[src/rtl/cnn_downsampling_avg_02.sv]
// rtl/cnn_downsampling_avg_02.sv - 4x4 stride-4 signed average pooling over a channel-major pixel stream
module cnn_downsampling_avg_02 #(
   parameter int IMAGE_WIDTH  = 64,
   parameter int IMAGE_HEIGHT = 64,
   parameter int CHANNEL_NUM  = 7,
   parameter int DATA_WIDTH   = 32
) (
   input  logic                  clk,
   input  logic                  reset,
   input  logic                  valid_in,
   input  logic [DATA_WIDTH-1:0] pxl_in,
   output logic [DATA_WIDTH-1:0] pxl_out,
   output logic                  valid_out,
   output logic                  frame_done
);

   // One accumulator per horizontal block; 4 guard bits hold the sum of 16 pixels.
   localparam int BLK_N = IMAGE_WIDTH / 4;
   localparam int BX_W  = (BLK_N > 1) ? $clog2(BLK_N) : 1;
   // Column counter is sized so its upper bits are exactly the block index.
   localparam int COL_W = BX_W + 2;
   localparam int ROW_W = $clog2(IMAGE_HEIGHT);
   localparam int CH_W  = (CHANNEL_NUM > 1) ? $clog2(CHANNEL_NUM) : 1;
   localparam int ACC_W = DATA_WIDTH + 4;

   logic [COL_W-1:0]        col;
   logic [ROW_W-1:0]        row;
   logic [CH_W-1:0]         chan;
   logic [BX_W-1:0]         bx;
   logic                    col_last;
   logic                    row_last;
   logic                    chan_last;
   logic                    blk_start;
   logic                    blk_end;
   logic signed [ACC_W-1:0] acc [BLK_N];
   logic signed [ACC_W-1:0] pxl_ext;
   logic signed [ACC_W-1:0] acc_sum;

   assign bx        = col[COL_W-1:2];
   assign col_last  = (col == COL_W'(IMAGE_WIDTH - 1));
   assign row_last  = (row == ROW_W'(IMAGE_HEIGHT - 1));
   assign chan_last = (chan == CH_W'(CHANNEL_NUM - 1));
   assign blk_start = (col[1:0] == 2'd0) && (row[1:0] == 2'd0);
   assign blk_end   = (col[1:0] == 2'd3) && (row[1:0] == 2'd3);
   assign pxl_ext   = {{4{pxl_in[DATA_WIDTH-1]}}, pxl_in};
   assign acc_sum   = acc[bx] + pxl_ext;

   // Position counters: col, then row, then channel; only accepted pixels advance them.
   always_ff @(posedge clk) begin
      if (reset) begin
         col  <= '0;
         row  <= '0;
         chan <= '0;
      end else if (valid_in) begin
         if (col_last) begin
            col <= '0;
            if (row_last) begin
               row  <= '0;
               chan <= chan_last ? '0 : chan + 1'b1;
            end else begin
               row <= row + 1'b1;
            end
         end else begin
            col <= col + 1'b1;
         end
      end
   end

   // Block accumulators: first pixel of a block overwrites, the rest add; no reset needed.
   always_ff @(posedge clk) begin
      if (!reset && valid_in) begin
         acc[bx] <= blk_start ? pxl_ext : acc_sum;
      end
   end

   // Output register: on the 16th pixel emit sum/16; dropping the low 4 bits of the
   // signed sum is the arithmetic shift, i.e. floor toward negative infinity.
   always_ff @(posedge clk) begin
      if (reset) begin
         valid_out  <= 1'b0;
         frame_done <= 1'b0;
         pxl_out    <= '0;
      end else begin
         valid_out  <= valid_in && blk_end;
         frame_done <= valid_in && blk_end && col_last && row_last && chan_last;
         if (valid_in && blk_end) begin
            pxl_out <= acc_sum[ACC_W-1:4];
         end
      end
   end

endmodule

[config.mk]
export PLATFORM = ihp-sg13g2
export DESIGN_NAME = cnn_downsampling_avg_02
export DESIGN_NICKNAME = d
export VERILOG_FILES = /design/src/rtl/cnn_downsampling_avg_02.sv
export SDC_FILE = /design/constraint.sdc
export NUM_CORES = 1
export LEC_CHECK = 0
export BUFFER_PORTS_ARGS = -buffer_cell sg13g2_buf_4
export CORE_MARGIN = 24
export CORE_UTILIZATION = 24
export DETAILED_ROUTE_END_ITERATION = 7
export GPL_ROUTABILITY_DRIVEN = 0
export HOLD_SLACK_MARGIN = 0.06
export PLACE_DENSITY = 0.37
export SLEW_MARGIN = 20
export SYNTH_ARGS = -nofsm -noshare
export SYNTH_HDL_FRONTEND = slang
export SYNTH_SLANG_ARGS = --single-unit
[constraint.sdc]
create_clock -name clk -period 4.2 [get_ports clk]
set_clock_uncertainty 0.05 [all_clocks]
set_input_delay 0.84 -clock clk [delete_from_list [all_inputs] [get_ports clk]]
set_output_delay 0.84 -clock clk [all_outputs]
set_load 0.02 [all_outputs]
# ---- Word-level counts from Yosys, hierarchy flattened
# Memory sizes are Yosys's and may differ from the RTL's. A register that Yosys moved wholly into a read port is not among the register bits.
# Index checks and enable logic that the tools add are counted.
dict set report word_totals {
  regBits 49
  ramBits 576
  input_bits 35
  out_inout_bits 34
  elab_cells 36
  n_memories 1
}
# name depth word_bits rd rd_clocked_by_memory_dff wr line
set memory_table {}
lappend memory_table {acc 16 36 1 1 1 35} ;# logic signed [ACC_W-1:0] acc [BLK_N];
dict set report classes {
  add_sub_neg 4
  eq_ne 5
  muxes 8
  reduce_logical 12
}
# op count
set op_table {}
lappend op_table {{$add A36 B32 Y36} 1}
lappend op_table {{$mux W36} 1}
lappend op_table {{$add A6 B1 Y6 const B} 2}
lappend op_table {{$eq A6 B6 Y1 const B} 2}
lappend op_table {{$mux W6} 2}
lappend op_table {{$mux W4} 2}
lappend op_table {{$logic_and A1 B1 Y1} 7}
lappend op_table {{$eq A2 B2 Y1 const B} 2}
lappend op_table {{$logic_not A2 Y1} 2}
lappend op_table {{$add A3 B1 Y3 const B} 1}
lappend op_table {{$eq A3 B3 Y1 const B} 1}
lappend op_table {{$mux W3} 1}
lappend op_table {{$reduce_and A3 Y1} 1}
lappend op_table {{$mux W1} 2}
lappend op_table {{$reduce_and A2 Y1} 1}
lappend op_table {{$logic_not A1 Y1} 1}

# ---- Depth between registers and ports, before layout
# Gate-level depths: netlist of the first run.
dict set report logic_depth {
  depth_word 6
  mapped_depth 24
  mapped_depth_nobuf 14
}

# ---- Worst setup path after synthesis of the first run
# No wires, ideal clock.
dict set report synth_path {
  path_type {input port to flip-flop}
  startpoint {in pxl_in[1]}
  endpoint {mem acc[10][15] in the netlist's numbering}
  setup_time_ps 124
  arrival_time_ps 2978
  t_required_ps 4026
  slack_ps 1048
  stages 20
  path_buffers 7
  path_cell_list {buf_1 -> and4_1 -> a221oi_1 -> a221oi_1 -> or2_1 -> nand4_1 -> buf_4 -> and2_1 -> buf_4 -> a221oi_1 -> or4_1 -> buf_8 -> and2_1 -> buf_4 -> a22oi_1 -> nor4_1 -> and2_1 -> buf_8 -> buf_8 -> o21ai_1}
}
dict set report synth_via {
  elab_chain_len 2
}
# element line
set synth_rtl {}
lappend synth_rtl {{start: declaration} 11} ;# input logic [DATA_WIDTH-1:0] pxl_in,
lappend synth_rtl {{$add A36 B32 Y36} 46} ;# assign acc_sum = acc[bx] + pxl_ext;
lappend synth_rtl {{$mux W36} 72} ;# acc[bx] <= blk_start ? pxl_ext : acc_sum;
lappend synth_rtl {{end: declaration} 35}
# No other way between the ends.

==> results.md, run 1 <==
- For this design, the CTS-stage hold fixing added 0 buffers.
- The floorplan die width is roughly 560 um.
- Compared with the post-synthesis result, the final layout area differs by 15.3%.
- The number of max-slew violations in the final report came to 0.
- The maximum number of pins on one net before global-route repair is 17.
- The number of port buffers is between 60 and 70.
- Measured in cells, the most critical reg-to-reg path has a length of 18.
- The slew at the pin closest to its max-slew limit is around 0.76 ns.
- The run finished, with violations left.
- The tap cell instance count is 0.
- Summed over all nets, the half-perimeter wirelength after detailed placement is 125000 um.
- The height of the die is around 560 um.
- Counting every instance in the synthesized netlist gives around 3600.
- Cells with a size suffix above 1 make up a little under 6% of the layout.
- The static leakage is approximately 12 uW.
- Setup repair after global routing left no endpoint under its margin.
- Averaged over all synthesized cells, the footprint is ~18 um^2.
- The worst register-to-register path ends at acc[3][25].
- The post-detailed-route via-to-cell ratio is ~6.1.
- For this run, the number of Yosys warnings is 1.
- The worst-case hold path end point is acc[3][32].
- The worst stage delay on the critical path is ~0.33 ns.
- The slowest stage of the critical path is the a221oi_1 cell.
- The count of distinct cell types in the synthesized netlist is 42.
- The sequential fraction of the synthesis area is between 40% and 50%.
- The checks that failed: fanout limit.
- The die covers roughly 0.31 mm^2.
- For this run, the post-layout net count is between 4000 and 5000.
- The top-level I/O count is 69.
- The wire length per cell is 36.5 um.
- The worst slew slack as a fraction of its limit is a little over two thirds.
- The remaining global-route overflow is 0.
- The worst-case clock buffer depth is 3.
- The flop and latch count out of synthesis is 629.
- After floorplanning, the core was divided into 134 placement rows.
- After the first detailed-routing iteration, the DRC count stood at roughly 1100.
- STA classifies the critical path startpoint as a flop.
- Among the stages of the critical path, the cell type that occurs most often is buf_1.
- Along the worst path, the maximum fanout reaches 8.
- The post-layout instance count excluding filler cells is 4425.
- The max-fanout violation count is 1.
- The critical path capture point type is a flop.
- The synthesized area is around 0.063 mm^2.
- In the final timing run, aggregate negative setup slack is 0 ns.
- In this run the worst hold path is classified as reg2reg.
- The fraction of power spent switching nets is around 22%.
- The required time at the endpoint of the critical path is between 4 and 5 ns.
- The max-capacitance violation count is 0.
- The first global-routing pass estimated 229000 um of wire.
- Including well taps, the total number of placed cells is approximately 4300.
- The CTS root buffer is buf_16.
- Timing would allow up to ~260 MHz.
- Counting the buffers created by CTS gives 96.
- The count of final hold-check violations is 0.
- The worst-case IR drop observed on VDD is ~2.8 mV.
- The setup-violating endpoint count in the final report is 0.
- The maximum level of the CTS H-tree is 4.
- After clock tree synthesis, the clock-pin slew on the worst setup and hold paths is approximately 0.03 ns.
- The areal power density over the cells is ~220 mW/mm^2.
- The net switching power of the design is roughly 3600 uW.
- Global routing used approximately 6.6% of the available tracks.
- The kind of critical path is reg2reg.
- The post-detailed-route count of antenna-violating nets is 0.
- TritonCTS built the clock tree.
- The sequential cell area is roughly 0.03 mm^2.
- The detailed router placed ~27000 vias in this run.
- The relative contribution of the clock network to total power is about a third.
- The leading register cell type out of synthesis is dfrbpq_1.
- The initial utilization of the core area, before any placement, comes to 24.2%.
- The setup check on the worst reg-to-reg path leaves a slack of roughly 0.42 ns.
- In this run the most critical hold path is launched from acc[3][32].
- The clock insertion delay at the later pin of the skew report is 0.37 ns.
- The remaining design rule violation count is 0.
- The number of global-route vias before repair is 27586.
- The number of diodes added for antenna fixing is 0.
- Data on the critical path arrives at its endpoint at 3.95 ns.
- The internal cell power is around 13000 uW.
- The critical path goes through buf_4 > buf_1 > mux4_1 > mux2_1 > or2_1 > and2_1 > a221oi_1 > and2_1 > a21oi_1 > nor4_2 > o21ai_1 > a221oi_1 > buf_1 > a21o_1 > nand4_1 > buf_2 > buf_1 > o21ai_1.
- The share of power burned in combinational logic is between 10% and 20%.
- The final critical delay including setup and external delays is around 3.8 ns.
- After floorplanning, the core was sized to cover approximately 0.26 mm^2.
- The multi-input combinational cells in the finished layout cover a total of about 0.027 mm^2.
- After detailed routing, the total wire length is ~160000 um.
- The initial antenna violation count is 4.
- The relative contribution of sequential cells to total power is a little over half.
- The fraction of the cycle the final worst path needs is 89.9%.
- The worst hold path was traced through 2 stages.
- The pre-antenna-repair detailed-routing pass consisted of 4 iterations.
- The clock sink total is around 630.
- The layout has about 17000 filler cells.
==> worst max path at each step <==
stage,end,from,cells past startpoint,slack (ns)
detailed placement,acc[5][30],flop,16,0.10
CTS,acc[0][34],flop,16,0.06
global placement,acc[0][34],flop,18,0.11
floorplan,acc[10][15],pxl_in[1],20,1.05
finish,acc[3][25],flop,18,0.42
global route,acc[5][34],flop,19,0.01
==> synth_stat cells, types with 22 or more instances <==
library cell	count	area [um^2]
buf_8	38	896
o21ai_1	613	5560
nand2_1	700	5080
a221oi_1	22	319
or2_1	22	200
nand4_1	41	446
a21o_1	25	318
inv_1	51	278
a21oi_1	96	871
buf_2	61	553
mux2_1	54	980
buf_4	38	552
xnor2_1	63	914
nand3_1	98	889
buf_1	302	2190
a22oi_1	30	325
dfrbpq_1	629	30800
mux4_1	168	6400
and3_1	27	343
nor3_1	88	798
nor2_1	199	1440
nand2b_1	41	372
and2_1	37	336
==> power by group through the flow <==
stage                     registers, uW  clock network (uW)  logic, uW
final                              8450                5320       2410
after floorplan                    8490                   0       1840
after detailed placement           8520                   0       2440
after global routing               8470                5640       2710
after CTS                          8450                5410       2450
after global placement             8520                   0       2460
==> cell type report <==
type | count | share of cell area (%)
repair buffers | 580 | 6.96
tie cells | 629 | 6.32
inverters | 54 | 0.420
clock buffers | 98 | 6.13
flip-flops and latches | 629 | 42.7
multi-input cells | 2435 | 37.5
==> layout by cell type (no fill, tap or decap), types with 96 or more instances in the layout <==
cell type  count
nand2_1      700
tiehi        629
buf_1        438
a21oi_1       96
dfrbpq_1     627
mux4_1       168
nand3_1       98
o21ai_1      613
buf_16        97
nor2_1       199
==> state kept, by name, summed over array words and instances, names as in the netlist, named ones only <==
register	count
chan	3
acc	576
row	6
frame_done	1
pxl_out	32
col	6
valid_out	1
==> per-layer routing <==
metal | routed length, um | vias up | track usage (%)
Metal5 | 50 | - | 0
Metal3 | 79800 | 262 | 12.0
Metal1 | - | 14064 | -
Metal4 | 1670 | 2 | 0.0647
Metal2 | 79800 | 12449 | 14.7
==> critical path, delay by kind of cell, from the launching register on <==
family / cells / cell delay (ns)
simple gates: 5 / 0.84
buf+inv: 5 / 0.94
mux: 2 / 0.42
flops: 1 / 0.26
compound gates: 6 / 1.08
==> stage by stage <==
step,hold WS (ns),cell area (um^2),total power [uW],util (%),setup slack [ns]
2_1_floorplan,0.212,67200,10300,-,1.05
3_5_place_dp,0.226,67700,11000,26.2,0.104
4_1_cts,0.233,72200,16300,27.9,0.0647
5_1_grt,0.242,72200,16800,27.9,0.0116
3_3_place_gp,0.221,67700,11000,26.2,0.114
6_report,0.229,72200,16200,27.9,0.424
==> what timing repair did <==
action | in CTS | in global routing
setup buffers | 0 | 2
hold endpoints to repair | 0 | 0
resized for setup | 0 | 9
endpoints found under the setup margin | 0 | 88
==> cells by family after synthesis <==
group                     share of synthesized area (%)
and+or+nand+nor                                    17.6
other                                            0.0116
AOI/OAI and AO/OA                                  11.9
xor gates and xnor gates                           1.92
buffers and inverters                              7.54
DFF                                                49.2
muxes                                              11.8
(Power assumes the default switching activity.)
==> run 2, diff against run 1 <==
RECOVER_POWER = 50   (was not set)
==> run 2 against run 1 <==
Compared with the run above: sequential share of layout area up 0.22 points; maximum frequency down 0.96%; clock power about the same; register-to-register slack worse by 0.04 ns; largest cell class unchanged; sequential cell count unchanged; highest routed layer unchanged; the run still ends with fanout limit unresolved; via count down 0.11%; critical path type unchanged; global-route usage unchanged; worst setup slack worse by 0.036 ns; largest power group unchanged.
==> results.md, run 2 (synthesis results as in run 1) <==
- The initial detailed-routing violation count is 1092 (+0.74%).
- The run finished, with violations left.
- The tap cell instance count is 0 (unchanged).
- The root buffer cell chosen for the clock tree is buf_16.
- The total routing usage reported by global routing is 6.64% (unchanged).
- The die area is 0.312 mm^2 (unchanged).
- The max-capacitance violation count came to 0 (unchanged).
- The floorplan die width is 559 um (unchanged).
- The number of nets in the layout came to 4460 (unchanged).
- The number of buffers added to fix hold violations after cts is 0 (unchanged).
- The wire length reported by the detailed router is 161000 um (about the same).
- The checks that failed: fanout limit.
- The worst setup path is captured at a flop.
- The count of final hold-check violations was 0 (unchanged).
- The fraction of power spent switching nets was 22.3% (-0.031 points).
- The relative contribution of sequential cells to total power was 52.3% (about the same).
- The routed wire length on Metal4 was 2040 um (+22%).
- The clock insertion delay at the later pin of the skew report is 0.37 ns (about the same).
- The worst-case clock buffer depth came to 3 (unchanged).
- The share of power burned in combinational logic is 14.8% (about the same).
- The final cell utilization of the core is 27.8% (-0.14 points).
- The clock sink total came to 629 (unchanged).
- The net switching power of the design is 3600 uW (-0.27%).
- The number of diodes added for antenna fixing is 0 (unchanged).
- The flip-flop count of the largest register, all copies and words added is 576 (unchanged).
- The slew at the pin closest to its max-slew limit came to 0.724 ns (-0.0346 ns).
- The layout cell share with drive strength beyond 1 was 4.45% (-1.5 points).
- The internal cell power came to 12500 uW (about the same).
- The setup-violating endpoint count in the final report came to 0 (unchanged).
- The areal power density over the cells is 225 mW/mm^2 (+0.39%).
- The number of port buffers is 68 (unchanged).
- The clock transition time at the flip-flop clock pins of the worst setup and hold paths is 0.03 ns (about the same).
- The post-detailed-route via-to-cell ratio is 6.04 (-0.11%).
- The required time at the endpoint of the critical path is 4.38 ns (about the same).
- The effective utilization at floorplan is 24.2% (unchanged).
- The post-route setup TNS is 0 ns (unchanged).
- The core area was 0.258 mm^2 (unchanged).
- The number of max-slew violations in the final report is 0 (unchanged).
- The initial antenna violation count is 4 (unchanged).
- The final critical delay including setup and external delays came to 3.81 ns (+0.0364 ns).
- The first-pass iteration count of the detailed router is 4 (unchanged).
- The Metal3 routed wirelength is 79900 um (+0.11%).
- The layout-stage area growth over the synthesis result is 14.8%.
- The overall via count from detail_route is 26747 (-0.11%).
- The length of routed wiring on Metal2 is 79300 um (-0.59%).
- In the final layout, the registers with the most flip-flops are acc x576, pxl_out x32.
- The maximum number of pins on one net before global-route repair is 17 (unchanged).
- The max-fanout violation count is 1 (unchanged).
- The kind of critical path is reg2reg.
- Counting flops per register, the top entry is acc.
- The global-route wire length before repair is 229000 um (unchanged).
- The clock tree from TritonCTS is done.
- Setup repair after global routing left no endpoint under its margin.
- The least setup slack across all paths after layout is 0.388 ns (-0.0364 ns).
- The remaining design rule violation count is 0 (unchanged).
- The post-detailed-route count of antenna-violating nets came to 0 (unchanged).
- The number of buffers created by CTS was 96 (unchanged).
- In the layout the commonest cells are nand2_1, tiehi, dfrbpq_1.
- The peak supply drop is 2.77 mV (-0.37%).
- The count of standard-cell rows is 134 (unchanged).
- The top-level I/O count is 69 (unchanged).
- The maximum level of the CTS H-tree is 4 (unchanged).
- The relative contribution of the clock network to total power is 32.9% (about the same).
- The worst setup slack after placement is 0.104 ns (unchanged).
- The path type of the worst min-delay path is reg2reg.
- The HPWL after detailed placement is 125000 um (unchanged).
- The most common cell after layout, fill and taps aside is nand2_1.
- The maximum fanout encountered on the critical timing path is 8 (unchanged).
- The static leakage is 12.0 uW (about the same).
- The remaining global-route overflow was 0 (unchanged).
- The worst setup path is launched from a flop.
- The worst slew slack as a fraction of its limit is 71.1% (+1.4 points).
- The height of the die is 559 um (unchanged).
- The fraction of the cycle the final worst path needs is 90.8% (+0.87 points).
- The number of global-route vias before repair was 27586 (unchanged).
- The upper clock frequency limit is 262 MHz (-0.96%).
- The critical path arrival is 3.99 ns (+0.04 ns).
- The wire length per cell is 36.5 um (about the same).
## run 2: final timing paths
check,startpoint,endpoint,slack [ns],cells past startpoint
hold reg to reg,acc[3][32],acc[3][32],0.23,2
hold / removal,acc[3][32],acc[3][32],0.23,2
setup / recovery,flop,acc[5][30],0.39,18
setup reg to reg,flop,acc[5][30],0.39,18
## run 2: worst max-delay path, stage by stage (launching register included)
cell	delay [ns]
dfrbpq_1	0.27
buf_4	0.22
buf_1	0.19
mux4_1	0.22
mux2_1	0.20
or2_1	0.13
and2_1	0.07
a221oi_1	0.32
and2_1	0.23
a21oi_1	0.11
nor4_2	0.25
buf_1	0.18
a221oi_1	0.11
nand2b_2	0.21
xnor2_1	0.15
o21ai_1	0.26
buf_4	0.19
buf_1	0.18
o21ai_1	0.11
## run 2: power groups by stage
stage | logic [uW] | registers [uW] | clock network, uW
floorplan | 1840 | 8490 | 0
global placement | 2460 | 8520 | 0
detailed placement | 2440 | 8520 | 0
CTS | 2450 | 8450 | 5410
global route | 2700 | 8470 | 5640
finish | 2390 | 8450 | 5310
## run 2: what timing repair did
action	4_1_cts	5_1_grt
setup endpoints to repair	0	88
setup buffers	0	2
resized for setup	0	9
## run 2: metal layers
| metal | share of wire, % | vias to the layer above | global-route usage, % |
|---|---|---|---|
| Metal5 | 0.023 | - | 0 |
| Metal3 | 50 | 278 | 12.0 |
| Metal2 | 49 | 12402 | 14.7 |
| Metal4 | 1.3 | 2 | 0.0647 |
| Metal1 | - | 14065 | - |
## run 2: stage by stage
step	std cells	instance area, um^2	power [uW]	hold WS (ns)
5_1_grt	4425	71800	16800	0.242
4_1_cts	4423	72200	16300	0.233
3_5_place_dp	4325	67700	11000	0.226
3_3_place_gp	4325	67700	11000	0.221
2_1_floorplan	4191	67200	10300	0.212
6_report	4425	71800	16200	0.229
## run 2: area by class of cell
class | instances | area, um^2
Clock buffer | 98 | 4420
Fill cell | 17449 | 187000
Inverter | 54 | 303
Multi-Input combinational cell | 2435 | 27100
Sequential cell | 629 | 30800
Tie cell | 629 | 4570
Timing Repair Buffer | 580 | 4670
==> run 3, diff against run 2 <==
==> constraint.sdc (replaced) <==
create_clock -name clk -period 4.2 [get_ports clk]
set_clock_uncertainty 0.05 [all_clocks]
set_input_delay 1.26 -clock clk [delete_from_list [all_inputs] [get_ports clk]]
set_output_delay 1.26 -clock clk [all_outputs]
set_load 0.02 [all_outputs]
==> run 3 against run 2 <==
Compared with the run above: the flow still finishes with violations (fanout limit); critical path depth up 1; hold slack gained 0.0022 ns; via count barely moved; combinational power up 3%; clock power is essentially flat; worst setup slack worse by 0.047 ns; first-iteration DRC count grew 0.46%; critical endpoint is now acc[9][24].
==> results.md, run 3 (synthesis results as in run 1) <==
- The run finished, with violations left.
- The final reports fail on fanout limit.
- The CTS root buffer is buf_16.
- The wire length per cell is 35.9 um (-1.6%).
- The sequential cell area came to 0.0308 mm^2 (unchanged).
- Relative to the synthesized area, the layout overhead comes to 15.3%.
- The max-capacitance violation count is 0 (unchanged).
- The least setup slack across all paths after layout is 0.341 ns (-0.0467 ns).
- The fraction of power spent switching nets is 22.2% (-0.098 points).
- The overall via count from detail_route is 26740 (-0.026%).
- The height of the die came to 559 um (unchanged).
- The cell total after placement is 4337 (+0.28%).
- The maximum level of the CTS H-tree is 4 (unchanged).
- The first-pass iteration count of the detailed router came to 5 (+1).
- The die area is 0.312 mm^2 (unchanged).
- The number of buffers created by CTS came to 96 (unchanged).
- The upper clock frequency limit is 259 MHz (-1.2%).
- Traced cell by cell, the critical path runs through buf_8 > buf_1 > mux4_1 > mux4_1 > inv_1 > a21oi_1 > or2_1 > a221oi_1 > nand2b_1 > or2_1 > a21oi_1 > a22oi_1 > buf_1 > a221oi_1 > xor2_1 > o21ai_1 > buf_8 > buf_1 > o21ai_1.
- The post-detailed-route count of antenna-violating nets was 0 (unchanged).
- The worst setup slack after placement is -0.199 ns (-0.303 ns).
- The net switching power of the design is 3600 uW (-0.12%).
- The critical path is of the reg2reg type.
- The number of nets in the layout is 4472 (+0.27%).
- The number of global-route vias before repair is 27897 (+1.1%).
- The relative contribution of the clock network to total power is 32.8% (about the same).
- The maximum fanout encountered on the critical timing path is 8 (unchanged).
- The internal cell power was 12600 uW (+0.45%).
- The critical path capture point type is a flop.
- STA classifies the critical path startpoint as a flop.
- The setup slack of the most critical reg-to-reg path came to 0.34 ns (-0.05 ns).
- The number of max-slew violations in the final report was 0 (unchanged).
- The remaining global-route overflow came to 0 (unchanged).
- The core area was 0.258 mm^2 (unchanged).
- In the final layout, the registers with the most flip-flops are acc x576, pxl_out x32.
- The max-fanout violation count is 1 (unchanged).
- The setup-violating endpoint count in the final report is 0 (unchanged).
- The flip-flop count of the largest register, all copies and words added is 576 (unchanged).
- The slew at the pin closest to its max-slew limit was 0.780 ns (+0.0553 ns).
- The post-detailed-route via-to-cell ratio is 6.03 (-0.30%).
- The number of diodes added for antenna fixing was 0 (unchanged).
- The HPWL after detailed placement is 124000 um (-1.2%).
- The areal power density over the cells is 225 mW/mm^2 (-0.19%).
- The global-route wire length before repair was 228000 um (-0.78%).
- The worst-case clock buffer depth is 3 (unchanged).
- The fraction of the cycle the final worst path needs is 91.9% (+1.1 points).
- The count of standard-cell rows is 134 (unchanged).
- The total routing usage reported by global routing is 6.55% (-0.088 points).
- The register with the most flip-flops is acc.
- The critical path arrival is 4.04 ns (+0.05 ns).
- The layout cell share with drive strength beyond 1 is 5.34% (+0.89 points).
- Leaving out fill and tap cells, the most frequent cells in the layout are nand2_1, tiehi, dfrbpq_1.
- The initial detailed-routing violation count is 1097 (+0.46%).
- The final critical delay including setup and external delays came to 3.86 ns (+0.0467 ns).
- The peak supply drop came to 6.72 mV (+140%).
- The top-level I/O count came to 69 (unchanged).
- The effective utilization at floorplan is 24.2% (unchanged).
- The clock tree from TritonCTS is done.
- The most common cell after layout, fill and taps aside is nand2_1.
- The worst stage delay on the critical path is 0.34 ns (+0.02 ns).
- The number of port buffers is 68 (unchanged).
- The static leakage is 11.9 uW (-0.16%).
- The floorplan die width came to 559 um (unchanged).
- The worst slack on hold paths was 0.231 ns (+0.00221 ns).
- The remaining design rule violation count is 0 (unchanged).
- The clock transition time at the flip-flop clock pins of the worst setup and hold paths is 0.03 ns (about the same).
- The multi-input combinational cell area came to 0.0270 mm^2 (about the same).
- The cell with the largest stage delay on the worst path is dfrbpq_2.
- The count of final hold-check violations is 0 (unchanged).
- The tap cell instance count was 0 (unchanged).
- The clock insertion delay at the later pin of the skew report was 0.38 ns (about the same).
- The clock sink total is 629 (unchanged).
- The maximum number of pins on one net before global-route repair came to 17 (unchanged).
- The number of buffers added to fix hold violations after cts is 0 (unchanged).
- The total of fill cells in the finished design was 17445 (-0.023%).
- The share of power burned in combinational logic is 15.1% (+0.3 points).
- The relative contribution of sequential cells to total power is 52.1% (-0.2 points).
- The cell type with the highest occurrence count on the critical path is buf_1.
- The worst slew slack as a fraction of its limit came to 68.9% (-2.2 points).
- The initial antenna violation count was 1 (-3).
- The wire length reported by the detailed router came to 159000 um (-1.3%).
- The post-layout instance count excluding filler cells is 4437 (+0.27%).
- The path type of the worst min-delay path is reg2reg.
- The required time at the endpoint of the critical path is 4.38 ns (about the same).
-- run 3: path summary, 6_finish.rpt --
check,from,end,depth (start not counted)
max,flop,acc[9][24],19
min,acc[9][10],acc[9][10],2
max reg2reg,flop,acc[9][24],19
min reg2reg,acc[9][10],acc[9][10],2
-- run 3: through the flow --
| step | power (uW) | util (%) | area [um^2] | TNS [ns] |
|---|---|---|---|---|
| 6_report | 16200 | 27.9 | 72200 | 0 |
| 5_1_grt | 16800 | 27.9 | 72200 | -0.00385 |
| 4_1_cts | 16300 | 28.1 | 72600 | 0 |
| 3_5_place_dp | 11000 | 26.4 | 68100 | -4.66 |
| 3_3_place_gp | 11000 | 26.4 | 68100 | -3.69 |
| 2_1_floorplan | 10300 | - | 67200 | 0 |
-- run 3: cell type report --
cell class	instances	area share [%]
Tie cell	629	6.32
Timing Repair Buffer	592	7.01
Clock buffer	98	6.13
Inverter	54	0.420
Sequential cell	629	42.7
Multi-Input combinational cell	2435	37.4
-- run 3: power groups by stage --
stage	registers [uW]	clock network, uW	logic, uW
after floorplan	8490	0	1840
after global placement	8520	0	2500
after detailed placement	8520	0	2490
after CTS	8450	5400	2500
after global routing	8460	5630	2750
final	8450	5310	2450
-- run 3: timing repair --
| item | in CTS | in global routing |
|---|---|---|
| endpoints found under the setup margin | 20 | 46 |
| setup buffers | 0 | 2 |
| endpoints found under the hold margin | 0 | 0 |
| pin swaps | 0 | 1 |
| resized for setup | 2 | 0 |
-- run 3: worst max-delay path: cells and delay by family, from the launching register on --
| family | cells | cell delay (ns) |
|---|---|---|
| xor+xnor | 1 | 0.19 |
| mux | 2 | 0.59 |
| flops | 1 | 0.34 |
| compound gates | 7 | 1.23 |
| simple gates | 3 | 0.44 |
| buf+inv | 6 | 0.91 |
-- run 3: routing by layer --
metal,vias to the layer above,GRT usage (%),wire length (um)
Metal3,232,12.0,79300
Metal1,14088,-,-
Metal5,-,0,0
Metal4,0,0.0370,1880
Metal2,12420,14.3,78100
